$ cat src/rtl/char_datapath_if.sv
// Command/status bundle between the game control FSM (master) and the
// character datapath (slave), including the VGA pixel stream.
interface char_datapath_if #(
    parameter int X_W    = 9,
    parameter int Y_W    = 8,
    parameter int ADDR_W = 11
);
    // Handshake: control raises exactly one command strobe (priority-resolved
    // by the datapath if several are high) and holds it until the matching
    // *_done pulse; the datapath samples commands only while idle in READY.
    logic              init;
    logic              idle;
    logic              attack;
    logic              up;
    logic              down;
    logic              left;
    logic              right;
    logic              draw;
    logic              blocked;
    logic [X_W-1:0]    x_position;
    logic [Y_W-1:0]    y_position;
    logic [ADDR_W-1:0] sprite_addr;
    logic              vga_write;
    logic [X_W-1:0]    char_x;
    logic [Y_W-1:0]    char_y;
    logic [1:0]        facing;
    logic              attacking;
    logic              init_done;
    logic              idle_done;
    logic              attack_done;
    logic              move_done;
    logic              draw_done;

    modport master (
        output init, idle, attack, up, down, left, right, draw, blocked,
        input  x_position, y_position, sprite_addr, vga_write, char_x, char_y,
               facing, attacking, init_done, idle_done, attack_done,
               move_done, draw_done
    );

    modport slave (
        input  init, idle, attack, up, down, left, right, draw, blocked,
        output x_position, y_position, sprite_addr, vga_write, char_x, char_y,
               facing, attacking, init_done, idle_done, attack_done,
               move_done, draw_done
    );
endinterface

$ cat src/rtl/char_datapath.sv
// Character datapath: position/facing/attack state, one-hot command
// execution with done pulses, and a sprite-rectangle pixel scanner for VGA.
module char_datapath #(
    parameter int X_W           = 9,
    parameter int Y_W           = 8,
    parameter int SCREEN_W      = 320,
    parameter int SCREEN_H      = 240,
    parameter int SPRITE_W      = 16,
    parameter int SPRITE_H      = 16,
    parameter int STEP          = 1,
    parameter int INIT_X        = 152,
    parameter int INIT_Y        = 112,
    parameter int ATTACK_CYCLES = 8,
    parameter int ADDR_W        = 11
) (
    input  logic       clock,
    input  logic       reset,
    char_datapath_if.slave bus,
    output logic [2:0] state_dbg
);
    localparam int CW = $clog2(SPRITE_W);
    localparam int RW = $clog2(SPRITE_H);
    localparam int AW = $clog2(ATTACK_CYCLES + 1);

    localparam logic [X_W:0]    X_MAX   = (X_W + 1)'(SCREEN_W - SPRITE_W);
    localparam logic [Y_W:0]    Y_MAX   = (Y_W + 1)'(SCREEN_H - SPRITE_H);
    localparam logic [X_W:0]    STEP_X  = (X_W + 1)'(STEP);
    localparam logic [Y_W:0]    STEP_Y  = (Y_W + 1)'(STEP);
    localparam logic [X_W-1:0]  X_INIT  = X_W'(INIT_X);
    localparam logic [Y_W-1:0]  Y_INIT  = Y_W'(INIT_Y);
    localparam logic [AW-1:0]   ATK_LAST = AW'(ATTACK_CYCLES - 1);
    localparam logic [AW-1:0]   ATK_PEN  = AW'(ATTACK_CYCLES - 2);

    typedef enum logic [2:0] {
        S_READY    = 3'd0,
        S_INIT     = 3'd1,
        S_IDLE     = 3'd2,
        S_MOVE     = 3'd3,
        S_ATTACK   = 3'd4,
        S_DRAW     = 3'd5,
        S_DRAW_END = 3'd6
    } state_t;

    state_t            state_q;
    logic [X_W-1:0]    char_x_q, x_pos_q;
    logic [Y_W-1:0]    char_y_q, y_pos_q;
    logic [1:0]        facing_q;
    logic              attacking_q, frame_q, vga_write_q;
    logic [ADDR_W-1:0] addr_q;
    logic [CW-1:0]     col_q;
    logic [RW-1:0]     row_q;
    logic [AW-1:0]     atk_cnt_q;
    logic              init_done_q, idle_done_q, attack_done_q;
    logic              move_done_q, draw_done_q;

    // Clamped move targets use one extra bit so neither end can wrap.
    logic [X_W:0]   x_inc, x_dec;
    logic [Y_W:0]   y_inc, y_dec;
    logic [X_W-1:0] left_x, right_x;
    logic [Y_W-1:0] up_y, down_y;
    logic [CW-1:0]  col_nxt;
    logic [RW-1:0]  row_nxt;
    logic           last_pix;

    always_comb begin
        x_inc    = {1'b0, char_x_q} + STEP_X;
        x_dec    = {1'b0, char_x_q} - STEP_X;
        y_inc    = {1'b0, char_y_q} + STEP_Y;
        y_dec    = {1'b0, char_y_q} - STEP_Y;
        left_x   = x_dec[X_W] ? '0 : x_dec[X_W-1:0];
        right_x  = (x_inc > X_MAX) ? X_MAX[X_W-1:0] : x_inc[X_W-1:0];
        up_y     = y_dec[Y_W] ? '0 : y_dec[Y_W-1:0];
        down_y   = (y_inc > Y_MAX) ? Y_MAX[Y_W-1:0] : y_inc[Y_W-1:0];
        col_nxt  = col_q + 1'b1;
        row_nxt  = (col_q == '1) ? row_q + 1'b1 : row_q;
        last_pix = (col_q == '1) && (row_q == '1);
    end

    // Sprite sizes are powers of two, so the address is a plain concatenation.
    function automatic logic [ADDR_W-1:0] pix_addr(input logic f, input logic [1:0] d,
                                                   input logic [RW-1:0] r,
                                                   input logic [CW-1:0] c);
        return ADDR_W'({f, d, r, c});
    endfunction

    always_ff @(posedge clock or negedge reset) begin
        if (!reset) begin
            state_q       <= S_READY;
            char_x_q      <= X_INIT;
            char_y_q      <= Y_INIT;
            facing_q      <= 2'd1;
            attacking_q   <= 1'b0;
            frame_q       <= 1'b0;
            vga_write_q   <= 1'b0;
            x_pos_q       <= '0;
            y_pos_q       <= '0;
            addr_q        <= '0;
            col_q         <= '0;
            row_q         <= '0;
            atk_cnt_q     <= '0;
            init_done_q   <= 1'b0;
            idle_done_q   <= 1'b0;
            attack_done_q <= 1'b0;
            move_done_q   <= 1'b0;
            draw_done_q   <= 1'b0;
        end else begin
            init_done_q   <= 1'b0;
            idle_done_q   <= 1'b0;
            attack_done_q <= 1'b0;
            move_done_q   <= 1'b0;
            draw_done_q   <= 1'b0;
            case (state_q)
                S_READY: begin
                    if (bus.init) begin
                        state_q     <= S_INIT;
                        char_x_q    <= X_INIT;
                        char_y_q    <= Y_INIT;
                        facing_q    <= 2'd1;
                        attacking_q <= 1'b0;
                        init_done_q <= 1'b1;
                    end else if (bus.idle) begin
                        state_q     <= S_IDLE;
                        idle_done_q <= 1'b1;
                    end else if (bus.attack) begin
                        state_q       <= S_ATTACK;
                        attacking_q   <= 1'b1;
                        atk_cnt_q     <= '0;
                        attack_done_q <= (ATTACK_CYCLES == 1);
                    end else if (bus.up) begin
                        state_q     <= S_MOVE;
                        facing_q    <= 2'd0;
                        move_done_q <= 1'b1;
                        if (!bus.blocked) char_y_q <= up_y;
                    end else if (bus.down) begin
                        state_q     <= S_MOVE;
                        facing_q    <= 2'd1;
                        move_done_q <= 1'b1;
                        if (!bus.blocked) char_y_q <= down_y;
                    end else if (bus.left) begin
                        state_q     <= S_MOVE;
                        facing_q    <= 2'd2;
                        move_done_q <= 1'b1;
                        if (!bus.blocked) char_x_q <= left_x;
                    end else if (bus.right) begin
                        state_q     <= S_MOVE;
                        facing_q    <= 2'd3;
                        move_done_q <= 1'b1;
                        if (!bus.blocked) char_x_q <= right_x;
                    end else if (bus.draw) begin
                        state_q     <= S_DRAW;
                        col_q       <= '0;
                        row_q       <= '0;
                        frame_q     <= attacking_q;
                        vga_write_q <= 1'b1;
                        x_pos_q     <= char_x_q;
                        y_pos_q     <= char_y_q;
                        addr_q      <= pix_addr(attacking_q, facing_q, '0, '0);
                    end
                end
                S_INIT, S_IDLE, S_MOVE, S_DRAW_END: state_q <= S_READY;
                S_ATTACK: begin
                    if (atk_cnt_q == ATK_LAST) begin
                        state_q     <= S_READY;
                        attacking_q <= 1'b0;
                    end else begin
                        atk_cnt_q     <= atk_cnt_q + 1'b1;
                        attack_done_q <= (atk_cnt_q == ATK_PEN);
                    end
                end
                S_DRAW: begin
                    if (last_pix) begin
                        state_q     <= S_DRAW_END;
                        vga_write_q <= 1'b0;
                        draw_done_q <= 1'b1;
                    end else begin
                        col_q   <= col_nxt;
                        row_q   <= row_nxt;
                        x_pos_q <= char_x_q + X_W'(col_nxt);
                        y_pos_q <= char_y_q + Y_W'(row_nxt);
                        addr_q  <= pix_addr(frame_q, facing_q, row_nxt, col_nxt);
                    end
                end
                default: state_q <= S_READY;
            endcase
        end
    end

    assign bus.x_position  = x_pos_q;
    assign bus.y_position  = y_pos_q;
    assign bus.sprite_addr = addr_q;
    assign bus.vga_write   = vga_write_q;
    assign bus.char_x      = char_x_q;
    assign bus.char_y      = char_y_q;
    assign bus.facing      = facing_q;
    assign bus.attacking   = attacking_q;
    assign bus.init_done   = init_done_q;
    assign bus.idle_done   = idle_done_q;
    assign bus.attack_done = attack_done_q;
    assign bus.move_done   = move_done_q;
    assign bus.draw_done   = draw_done_q;
    assign state_dbg       = state_q;
endmodule

$ cat src/flat_wrapper.sv
// flat-port wrapper written by rule: the top's interface ports become plain ports
module char_datapath_flat 
#(
    parameter int X_W           = 9,
    parameter int Y_W           = 8,
    parameter int SCREEN_W      = 320,
    parameter int SCREEN_H      = 240,
    parameter int SPRITE_W      = 16,
    parameter int SPRITE_H      = 16,
    parameter int STEP          = 1,
    parameter int INIT_X        = 152,
    parameter int INIT_Y        = 112,
    parameter int ATTACK_CYCLES = 8,
    parameter int ADDR_W        = 11
)
  (clock, reset, state_dbg, bus_init, bus_idle, bus_attack, bus_up, bus_down, bus_left, bus_right, bus_draw, bus_blocked, bus_x_position, bus_y_position, bus_sprite_addr, bus_vga_write, bus_char_x, bus_char_y, bus_facing, bus_attacking, bus_init_done, bus_idle_done, bus_attack_done, bus_move_done, bus_draw_done);
  char_datapath_if #(.X_W(X_W), .Y_W(Y_W), .ADDR_W(ADDR_W)) bus_i ();
  input  logic clock;
  input  logic reset;
  output logic [2:0] state_dbg;
  input wire logic [$bits(bus_i.init)-1:0] bus_init;
  input wire logic [$bits(bus_i.idle)-1:0] bus_idle;
  input wire logic [$bits(bus_i.attack)-1:0] bus_attack;
  input wire logic [$bits(bus_i.up)-1:0] bus_up;
  input wire logic [$bits(bus_i.down)-1:0] bus_down;
  input wire logic [$bits(bus_i.left)-1:0] bus_left;
  input wire logic [$bits(bus_i.right)-1:0] bus_right;
  input wire logic [$bits(bus_i.draw)-1:0] bus_draw;
  input wire logic [$bits(bus_i.blocked)-1:0] bus_blocked;
  output wire logic [$bits(bus_i.x_position)-1:0] bus_x_position;
  output wire logic [$bits(bus_i.y_position)-1:0] bus_y_position;
  output wire logic [$bits(bus_i.sprite_addr)-1:0] bus_sprite_addr;
  output wire logic [$bits(bus_i.vga_write)-1:0] bus_vga_write;
  output wire logic [$bits(bus_i.char_x)-1:0] bus_char_x;
  output wire logic [$bits(bus_i.char_y)-1:0] bus_char_y;
  output wire logic [$bits(bus_i.facing)-1:0] bus_facing;
  output wire logic [$bits(bus_i.attacking)-1:0] bus_attacking;
  output wire logic [$bits(bus_i.init_done)-1:0] bus_init_done;
  output wire logic [$bits(bus_i.idle_done)-1:0] bus_idle_done;
  output wire logic [$bits(bus_i.attack_done)-1:0] bus_attack_done;
  output wire logic [$bits(bus_i.move_done)-1:0] bus_move_done;
  output wire logic [$bits(bus_i.draw_done)-1:0] bus_draw_done;
  assign bus_i.init = bus_init;
  assign bus_i.idle = bus_idle;
  assign bus_i.attack = bus_attack;
  assign bus_i.up = bus_up;
  assign bus_i.down = bus_down;
  assign bus_i.left = bus_left;
  assign bus_i.right = bus_right;
  assign bus_i.draw = bus_draw;
  assign bus_i.blocked = bus_blocked;
  assign bus_x_position = bus_i.x_position;
  assign bus_y_position = bus_i.y_position;
  assign bus_sprite_addr = bus_i.sprite_addr;
  assign bus_vga_write = bus_i.vga_write;
  assign bus_char_x = bus_i.char_x;
  assign bus_char_y = bus_i.char_y;
  assign bus_facing = bus_i.facing;
  assign bus_attacking = bus_i.attacking;
  assign bus_init_done = bus_i.init_done;
  assign bus_idle_done = bus_i.idle_done;
  assign bus_attack_done = bus_i.attack_done;
  assign bus_move_done = bus_i.move_done;
  assign bus_draw_done = bus_i.draw_done;
  char_datapath #(.X_W(X_W), .Y_W(Y_W), .SCREEN_W(SCREEN_W), .SCREEN_H(SCREEN_H), .SPRITE_W(SPRITE_W), .SPRITE_H(SPRITE_H), .STEP(STEP), .INIT_X(INIT_X), .INIT_Y(INIT_Y), .ATTACK_CYCLES(ATTACK_CYCLES), .ADDR_W(ADDR_W)) u_core (.clock(clock), .reset(reset), .bus(bus_i), .state_dbg(state_dbg));
endmodule
$ cat config.mk
export PLATFORM = ihp-sg13g2
export DESIGN_NAME = char_datapath_flat
export DESIGN_NICKNAME = d
export VERILOG_FILES = /design/src/rtl/char_datapath_if.sv /design/src/rtl/char_datapath.sv /design/src/flat_wrapper.sv
export SDC_FILE = /design/constraint.sdc
export NUM_CORES = 1
export LEC_CHECK = 0
export BUFFER_PORTS_ARGS = -buffer_cell sg13g2_buf_4
export CORE_MARGIN = 24
export CORE_UTILIZATION = 49
export DETAILED_ROUTE_END_ITERATION = 16
export GPL_ROUTABILITY_DRIVEN = 0
export PLACE_DENSITY = 0.79
export SYNTH_ARGS = -nofsm -noshare
export SYNTH_HDL_FRONTEND = slang
export SYNTH_SLANG_ARGS = --single-unit
$ cat constraint.sdc
create_clock -name clock -period 1.7 [get_ports clock]
set_clock_uncertainty 0.05 [all_clocks]
set_input_delay 0.255 -clock clock [delete_from_list [all_inputs] [get_ports clock]]
set_output_delay 0.255 -clock clock [all_outputs]
set_load 0.02 [all_outputs]
* Word level (Yosys, flattened, before mapping) *
Cells that the tools add are included.

word-level totals
  output and inout port bits = 57
  register bits = 70
  input bits = 11

operators by class
  eq/ne operators = 27
  add/subtract/negate cells = 9
  reduce and logical (&&, ||, !) cells = 16
  muxes and demuxes = 118
  magnitude comparators = 2
  bitwise operators = 7

operator list
  cell                                                  number
  2-to-1 mux 9 bit                                      20
  2-to-1 mux 8 bit                                      18
  2-to-1 mux 11 bit                                     9
  2-to-1 mux 4 bit                                      15
  inequality test 2 bit (second input constant)         16
  2-to-1 mux 1 bit                                      30
  2-to-1 mux 3 bit                                      10
  one-hot mux 4 bit (2 select lines)                    3
  one-hot mux 11 bit (2 select lines)                   1
  AND reduction 10 bit                                  2
  one-hot mux 9 bit (2 select lines)                    1
  one-hot mux 8 bit (2 select lines)                    1
  2-to-1 mux 2 bit                                      7
  adder 4 x 1 -> 4 bit (second input constant)          3
  adder 9 x 1 -> 10 bit (second input constant)         1
  > comparator 10 x 9 -> 1 bit (second input constant)  1
  AND reduction 5 bit                                   2
  subtractor 9 x 1 -> 10 bit (second input constant)    1
  adder 8 x 1 -> 9 bit (second input constant)          1
  adder 9 x 4 -> 9 bit                                  1
  > comparator 9 x 8 -> 1 bit (second input constant)   1
  inequality test 9 bit (second input constant)         1
  one-hot mux 3 bit (3 select lines)                    1
  AND reduction 9 bit                                   1
  other kinds (17)                                      32

* Longest topological paths before layout *
Gate-level depths: netlist of the first run.

  depth after elaboration = 11
  mapped depth = 11
  gate-level depth less buffers = 7

* Worst setup path after synthesis of the first run *
Ideal clock, no wire load.

  path kind = register to register
  from = register u_core.state_q[2] (netlist: u_core.state_dbg[2])
  to = register u_core.addr_q[9] (netlist: u_core.bus.sprite_addr[9])
  stages on the path, launching flop included = 11
  buffers on the path = 4
  library setup time = 0.119 ns
  setup slack = 0.157 ns
  arrival time = 1.375 ns
  data required time = 1.531 ns
  cell sequence = dfrbpq_1 > buf_8 > nor3_2 > nand3_1 > nor4_2 > and2_1 > buf_8 > nor2_2 > buf_8 > buf_16 > mux2_1

on the way
  longest elaborated chain between the ends = 3
  elaborated cells between the ends (all ways) = 14
  those cells by class = eq/ne (10); mux (1); reduce/logical (3)

ends and longest elaborated chain
  element                                                                       line                  text
  from (decl)                                                                   char_datapath.sv:44   state_t state_q;
  from (signal assigned)                                                        char_datapath.sv:88   state_q <= S_READY;
  from (signal assigned)                                                        char_datapath.sv:115  state_q <= S_INIT;
  from (signal assigned)                                                        char_datapath.sv:122  state_q <= S_IDLE;
  equality test 3 bit / zero test 3 bit (equally long branches)                 char_datapath.sv:112  case (state_q)
  inequality test 2 bit (no line) / nonzero test 2 bit (equally long branches)  n/a
  AND reduction 10 bit (no line)                                                n/a
  to (signal assigned)                                                          char_datapath.sv:157  addr_q <= pix_addr(attacking_q, facing_q, '0, '0);
  to (signal assigned)                                                          char_datapath.sv:180  addr_q <= pix_addr(frame_q, facing_q, row_nxt, col_nxt);
  to (decl)                                                                     char_datapath.sv:49   logic [ADDR_W-1:0] addr_q;

Parallel ways exist; a longest one is shown, timed or not.
A chain may end at the register's enable or synchronous reset.

* Final worst setup path of the first run *
  from = input port bus_attack
  to = register u_core.x_pos_q[3] (netlist: u_core.bus.x_position[3])

on the way
  longest elaborated chain between the ends = 2

ends and longest elaborated chain
  element                          line                  text
  from (decl)                      flat_wrapper.sv:23    input wire logic [$bits(bus_i.attack)-1:0] bus_attack;
  inequality test 2 bit (no line)  n/a
  AND reduction 10 bit (no line)   n/a
  to (signal assigned)             char_datapath.sv:155  x_pos_q <= char_x_q;
  to (signal assigned)             char_datapath.sv:178  x_pos_q <= char_x_q + X_W'(col_nxt);
  to (decl)                        char_datapath.sv:45   logic [X_W-1:0] char_x_q, x_pos_q;

No other way between the ends.

==> results.tsv, run 1 <==
metric	value	unit
tapCellCount	0	
yosysSeqAreaShare	41.0	%
min_period	1.61	ns
rr_worst_depth	8	
status	complete, but fails checks	
dieArea	29200	sq um
initialDrtViolationCount	358	
tightest_slew	0.357	ns
max_freq	622	MHz
min_period_over_period	94.5	%
hold_path_depth	2	
timing.rr.start	u_core.col_q[0]$_DFFE_PN0P_	
route.detailed.drc	0	
n_fill_cell	762	
max_stage_delay	0.36	ns
startpoint_type	primary input	
grt_max_degree	17	
track_usage	8.00	%
final_max_slew_viol_count	0	
total_power	6.22	mW
routed_via_density	6.70	
synth_comb_area_leader	simple AND/OR/NAND/NOR gates	
drive_above_1_share	16.5	%
initial_utilization	51.5	%
crit_chain	dlygate4sd3_1, buf_4, nor2_1, nand3_1, nor4_2, and2_1, buf_1, a21oi_1, a21oi_1, a21o_1	
dpl.hpwl	13.6	mm
grt_pass1_wl	26.4	mm
synth_top_area_cell	dfrbpq_1	
firstDrtPassIters	4	
die_width	171	um
whs_endpoint	u_core.bus.idle_done$_DFF_PN0_	
placementRows	31	
synth.distinct_cells	36	
r2r_end	u_core.bus.x_position[8]$_DFFE_PN0P_	
routed_wl	17.1	mm
synthMuxAreaShare	2.45	%
hold_viol	0	
vdd_drop_max	20.0	mV
rsz0062_at_grt	false	
syn_nets	523	
wl_per_cell	27.4	um
pre_cts_ws	0.0775	ns
ys_top_cells_by_count	o21ai_1, dfrbpq_1, nor2_1, a21oi_1, nand2_1	
synth-simple-area-share	24.5	%
timing.hold.ws	0.0367	ns
grt_pass1_vias	3850	
arrival	1.77	ns
cap_violations	0	
path_delay_family	simple AND/OR/NAND/NOR gates	
synth_compound_area_share	19.3	%
multi_input_area	3790	sq um
clkSlewWorstSetupHoldPaths	0.03	ns
worst-path-buf-inv	3	
vias	4187	
drv_fanout	1	
yosysTopAreaCellShare	41.0	%
area_growth	19.5	%
antenna_found_initial	0	
min_from	bus_idle	
avgSynthCellArea	14.5	sq um
synth_warnings	1	
synth_most_common_cell	o21ai_1	
layout.nets	636	
worstSetupPathType	primary input to register	
synthCells	512	
p_per_area	701	nW/um^2
cp_slowest_cell	dlygate4sd3_1	
clock_latency	0.33	ns
root_buffer	buf_4	
synth-xor-area-share	4.70	%
io_pins	68	
port-buffer-count	67	
setup_viol	0	
yosys-top-cells-area	dfrbpq_1, o21ai_1, a21oi_1	
cp_common_cell	a21oi_1	
cts_tree	built	
overflow	0	
synth_area	7420	sq um
synth_seq_cells	62	
coreArea	14400	sq um
cts_max_path_buffers	2	
fin_util	61.6	%
htreeDepth	4	
critPathRequiredTime	1.87	ns
critPathMaxFanout	6	
endpoint_kind	register	
n_antenna_cell	0	
synthFlopType	dfrbpq_1	
cts_buffers	17	
leakagePower	401	nW
slew_headroom	85.8	%
die_h	171	um
rrSetupSlack	0.13	ns
fin_ws	0.0928	ns
clkSinkCount	62	
ant_nets	0	
hold_class	primary input to register	
seqCellArea	3040	sq um
violations	fanout limit	
finalSetupTns	0	ns
-- logic make-up (layout without fill, tap and decap cells) --
| logic type | after synthesis | after routing |
|---|---|---|
| AND/OR/NAND/NOR | 204 | 204 |
| flip-flops | 62 | 62 |
| AO/OA/AOI/OAI | 148 | 148 |
| buffers and inverters | 64 | 177 |
| XOR/XNOR | 24 | 24 |
| multiplexers | 10 | 10 |
-- layout by cell type (no fill, tap or decap), types with 10 or more instances in the layout --
cell	n
o21ai_1	79
nand3_1	19
buf_4	69
nor2_1	46
xnor2_1	20
buf_8	16
dfrbpq_1	62
a21o_1	11
nand2_1	38
nor2b_1	10
and2_1	16
a21oi_1	42
nand2b_1	17
nor3_1	16
inv_1	20
buf_1	61
mux2_1	10
a22oi_1	10
buf_2	10
-- how the worst max path moves through the flow --
stage | from | end | slack, ns | depth (start not counted)
detailed placement | u_core.bus.char_x[0]$_DFFE_PN0P_ | u_core.bus.x_position[8]$_DFFE_PN0P_ | 0.08 | 7
finish | bus_attack | u_core.bus.x_position[3]$_DFFE_PN0P_ | 0.09 | 10
floorplan | u_core.state_dbg[2]$_DFFE_PN0P_ | u_core.bus.sprite_addr[9]$_DFFE_PN0P_ | 0.16 | 10
global placement | u_core.bus.char_x[0]$_DFFE_PN0P_ | u_core.bus.x_position[8]$_DFFE_PN0P_ | 0.12 | 7
global route | u_core.col_q[0]$_DFFE_PN0P_ | u_core.bus.x_position[8]$_DFFE_PN0P_ | 0.03 | 8
CTS | u_core.bus.char_x[0]$_DFFE_PN0P_ | u_core.bus.x_position[8]$_DFFE_PN0P_ | 0.06 | 7
-- through the flow --
step | cell area (sq um) | cells
floorplan | 7420 | 512
global placement | 8400 | 600
detailed placement | 8400 | 600
CTS | 8800 | 619
global route | 8870 | 625
finish | 8870 | 625
-- flip-flops by register name, indices dropped and copies added, names as in the netlist --
signal / flops
u_core.bus.char_x: 9
u_core.bus.facing: 2
u_core.atk_cnt_q: 4
u_core.state_dbg: 3
u_core.bus.draw_done: 1
u_core.bus.idle_done: 1
u_core.bus.x_position: 9
u_core.bus.move_done: 1
u_core.bus.init_done: 1
u_core.bus.char_y: 8
u_core.col_q: 3
u_core.bus.vga_write: 1
u_core.bus.sprite_addr: 8
u_core.frame_q: 1
u_core.bus.attack_done: 1
u_core.bus.y_position: 8
u_core.bus.attacking: 1
-- timing repair --
| item | in CTS | in global routing |
|---|---|---|
| resized for setup | 0 | 2 |
| hold endpoints to repair | 0 | 1 |
| hold buffers | 0 | 1 |
| setup endpoints to repair | 0 | 10 |
| setup buffers | 0 | 5 |
-- worst reg2reg max path: stages, from the launching register on --
cell and delay [ns]:
dfrbpq_1 0.22, and3_1 0.24, xnor2_1 0.13, nor4_1 0.18
a221oi_1 0.12, buf_2 0.13, nor3_1 0.13, xnor2_1 0.14
o21ai_1 0.10
-- power breakdown --
group,internal (mW),switching (mW),total (mW)
registers,2.61,0.279,2.89
logic,0.974,1.23,2.20
clock network,0.712,0.414,1.13
-- layer usage --
layer / global-route usage, % / wire length (um) / vias up
Metal5: 0 / 10 / -
Metal4: 0 / 981 / 2
Metal3: 11.4 / 6950 / 201
Metal2: 21.8 / 9200 / 1935
Metal1: - / - / 2049
-- area by class of cell --
cell class,count,share of cell area [%]
repair buffers,140,17.3
clock buffers,17,4.42
multi-input cells,386,42.8
clock inverters,2,0.123
inverters,18,1.11
flip-flops and latches,62,34.3
No activity file was read; power rests on OpenSTA's default activity.
==> inputs of run 2 (changes only) <==
RECOVER_POWER = 25   (was unset)
==> run 2 against run 1 <==
  * The run still ends with fanout limit unresolved
  * Global-route usage did not move
  * Die area did not move
  * Cell area fell by 0.14%
  * Via count fell by 1.2%
  * Critical path depth did not move
  * Worst setup slack got worse by 0.0063 ns
  * Cell count did not move
  * Clock power barely moved
  * Non-clock buffer count did not move
  * Count of clock-buffer cells in the layout did not move
==> results.tsv, run 2 (synthesis gave the netlist of run 1 again) <==
metric	value	unit	change
critPathRequiredTime	1.87	ns	about the same
dpl.hpwl	13.6	mm	unchanged
grt_max_degree	17		unchanged
arrival	1.78	ns	about the same
rrSetupSlack	0.13	ns	about the same
final_max_slew_viol_count	0		unchanged
cts_buffers	17		unchanged
p_per_area	702	nW/um^2	about the same
layout.nets	636		unchanged
timing.hold.ws	0.0382	ns	+0.00149 ns
cap_violations	0		unchanged
multi_input_area	3790	sq um	unchanged
vias	4137		-1.2%
internal_power	4.29	mW	about the same
max_freq	620	MHz	-0.39%
area_growth	19.4	%	
die_width	171	um	unchanged
rr_worst_depth	8		unchanged
drive_above_1_share	15.8	%	-0.64 points
min_period	1.61	ns	+0.00626 ns
seqCellArea	3040	sq um	unchanged
min_from	bus_idle		
htreeDepth	4		unchanged
setup_viol	0		unchanged
cts_tree	built		
worstSetupPathType	primary input to register		
p_sw_share	30.9	%	about the same
rsz0062_at_grt	false		
cp_common_cell	a21oi_1		
hold_path_depth	2		unchanged
route.detailed.drc	0		unchanged
violations	fanout limit		
n_fill_cell	762		unchanged
r2r_end	u_core.bus.x_position[8]$_DFFE_PN0P_		
whs_endpoint	u_core.bus.idle_done$_DFF_PN0_		
grt_pass1_vias	3850		unchanged
cts_max_path_buffers	2		unchanged
leakagePower	402	nW	+0.19%
tightest_slew	0.348	ns	-0.00834 ns
p_seq_share	46.4	%	about the same
clkSinkCount	62		unchanged
initial_utilization	51.5	%	unchanged
dieArea	29200	sq um	unchanged
overflow	0		unchanged
timing.rr.start	u_core.col_q[0]$_DFFE_PN0P_		
coreArea	14400	sq um	unchanged
mostFrequentLayoutCells	o21ai_1, buf_4, buf_1, dfrbpq_1, nor2_1		
ant_nets	0		unchanged
status	complete, but fails checks		
clkSlewWorstSetupHoldPaths	0.03	ns	about the same
hold_class	primary input to register		
die_h	171	um	unchanged
worst-path-buf-inv	3		unchanged
finalSetupTns	0	ns	unchanged
track_usage	8.00	%	unchanged
routed_wl	17.1	mm	-0.47%
startpoint_type	primary input		
routed_via_density	6.62		-1.2%
mostFrequentLayoutCell	o21ai_1		
p_clk_share	18.1	%	about the same
path_delay_family	simple AND/OR/NAND/NOR gates		
wl_per_cell	27.3	um	-0.47%
drv_fanout	1		unchanged
endpoint_kind	register		
placementRows	31		unchanged
port-buffer-count	67		unchanged
crit_chain	dlygate4sd3_1, buf_4, nor2_1, nand3_1, nor4_2, and2_1, buf_1, a21oi_1, a21oi_1, a21o_1		
grt_pass1_wl	26.4	mm	unchanged
cp_slowest_cell	dlygate4sd3_1		
root_buffer	buf_4		
tapCellCount	0		unchanged
clock_latency	0.33	ns	about the same
slew_headroom	86.1	%	+0.33 points
max_stage_delay	0.36	ns	about the same
n_antenna_cell	0		unchanged
vdd_drop_max	20.1	mV	+0.22%
p_sw	1.92	mW	about the same
critPathMaxFanout	6		unchanged
antenna_found_initial	0		unchanged
hold_viol	0		unchanged
firstDrtPassIters	4		unchanged
min_period_over_period	94.9	%	+0.37 points
initialDrtViolationCount	347		-3.1%
io_pins	68		unchanged
comb_power_share	35.5	%	about the same
## run 2: changes by cell type in the layout (fill, tap and decap cells not counted)
cell,change
buf_4,-1
buf_1,+4
buf_2,-3
## run 2: layer usage
metal | vias up | GRT usage [%] | routed length, um
Metal4 | 3 | 0 | 942
Metal1 | 2050 | - | -
Metal2 | 1901 | 21.8 | 9200
Metal5 | - | 0 | 22
Metal3 | 183 | 11.4 | 6890
## run 2: worst max path at each step
stage                                          start                                     to  slack, ns  cells after the start
global route             u_core.col_q[0]$_DFFE_PN0P_   u_core.bus.x_position[8]$_DFFE_PN0P_       0.03                      8
finish                                    bus_attack   u_core.bus.x_position[3]$_DFFE_PN0P_       0.09                     10
detailed placement  u_core.bus.char_x[0]$_DFFE_PN0P_   u_core.bus.x_position[8]$_DFFE_PN0P_       0.08                      7
CTS                 u_core.bus.char_x[0]$_DFFE_PN0P_   u_core.bus.x_position[8]$_DFFE_PN0P_       0.06                      7
floorplan            u_core.state_dbg[2]$_DFFE_PN0P_  u_core.bus.sprite_addr[9]$_DFFE_PN0P_       0.16                     10
global placement    u_core.bus.char_x[0]$_DFFE_PN0P_   u_core.bus.x_position[8]$_DFFE_PN0P_       0.12                      7
## run 2: final cells by class
cell class / count / share of cell area (%)
timing repair buffer: 140 / 17.2
inverter: 18 / 1.11
clock buffer: 17 / 4.43
multi-input combinational: 386 / 42.8
clock inverter: 2 / 0.123
sequential: 62 / 34.3
## run 2: what timing repair did
action,CTS,global route
hold buffers,0,1
setup endpoints to repair,0,10
endpoints found under the hold margin,0,1
setup buffers,0,5
gates resized for setup,0,2
## run 2: power groups by stage
stage               clock network [mW]  logic (mW)  registers [mW]
floorplan                            0        1.20            3.00
global placement                     0        2.14            2.89
detailed placement                   0        2.20            2.90
CTS                               1.14        2.21            2.89
global route                      1.21        2.40            2.94
finish                            1.12        2.20            2.88
## run 2: through the flow
step / instance area, sq um / power [mW] / worst slack, ns / utilization, % / instances
floorplan: 7420 / 4.20 / 0.157 / - / 512
global placement: 8400 / 5.03 / 0.123 / 58.3 / 600
detailed placement: 8400 / 5.10 / 0.0775 / 58.3 / 600
CTS: 8800 / 6.24 / 0.0620 / 61.1 / 619
global route: 8850 / 6.55 / 0.0308 / 61.5 / 625
finish: 8850 / 6.21 / 0.0865 / 61.5 / 625
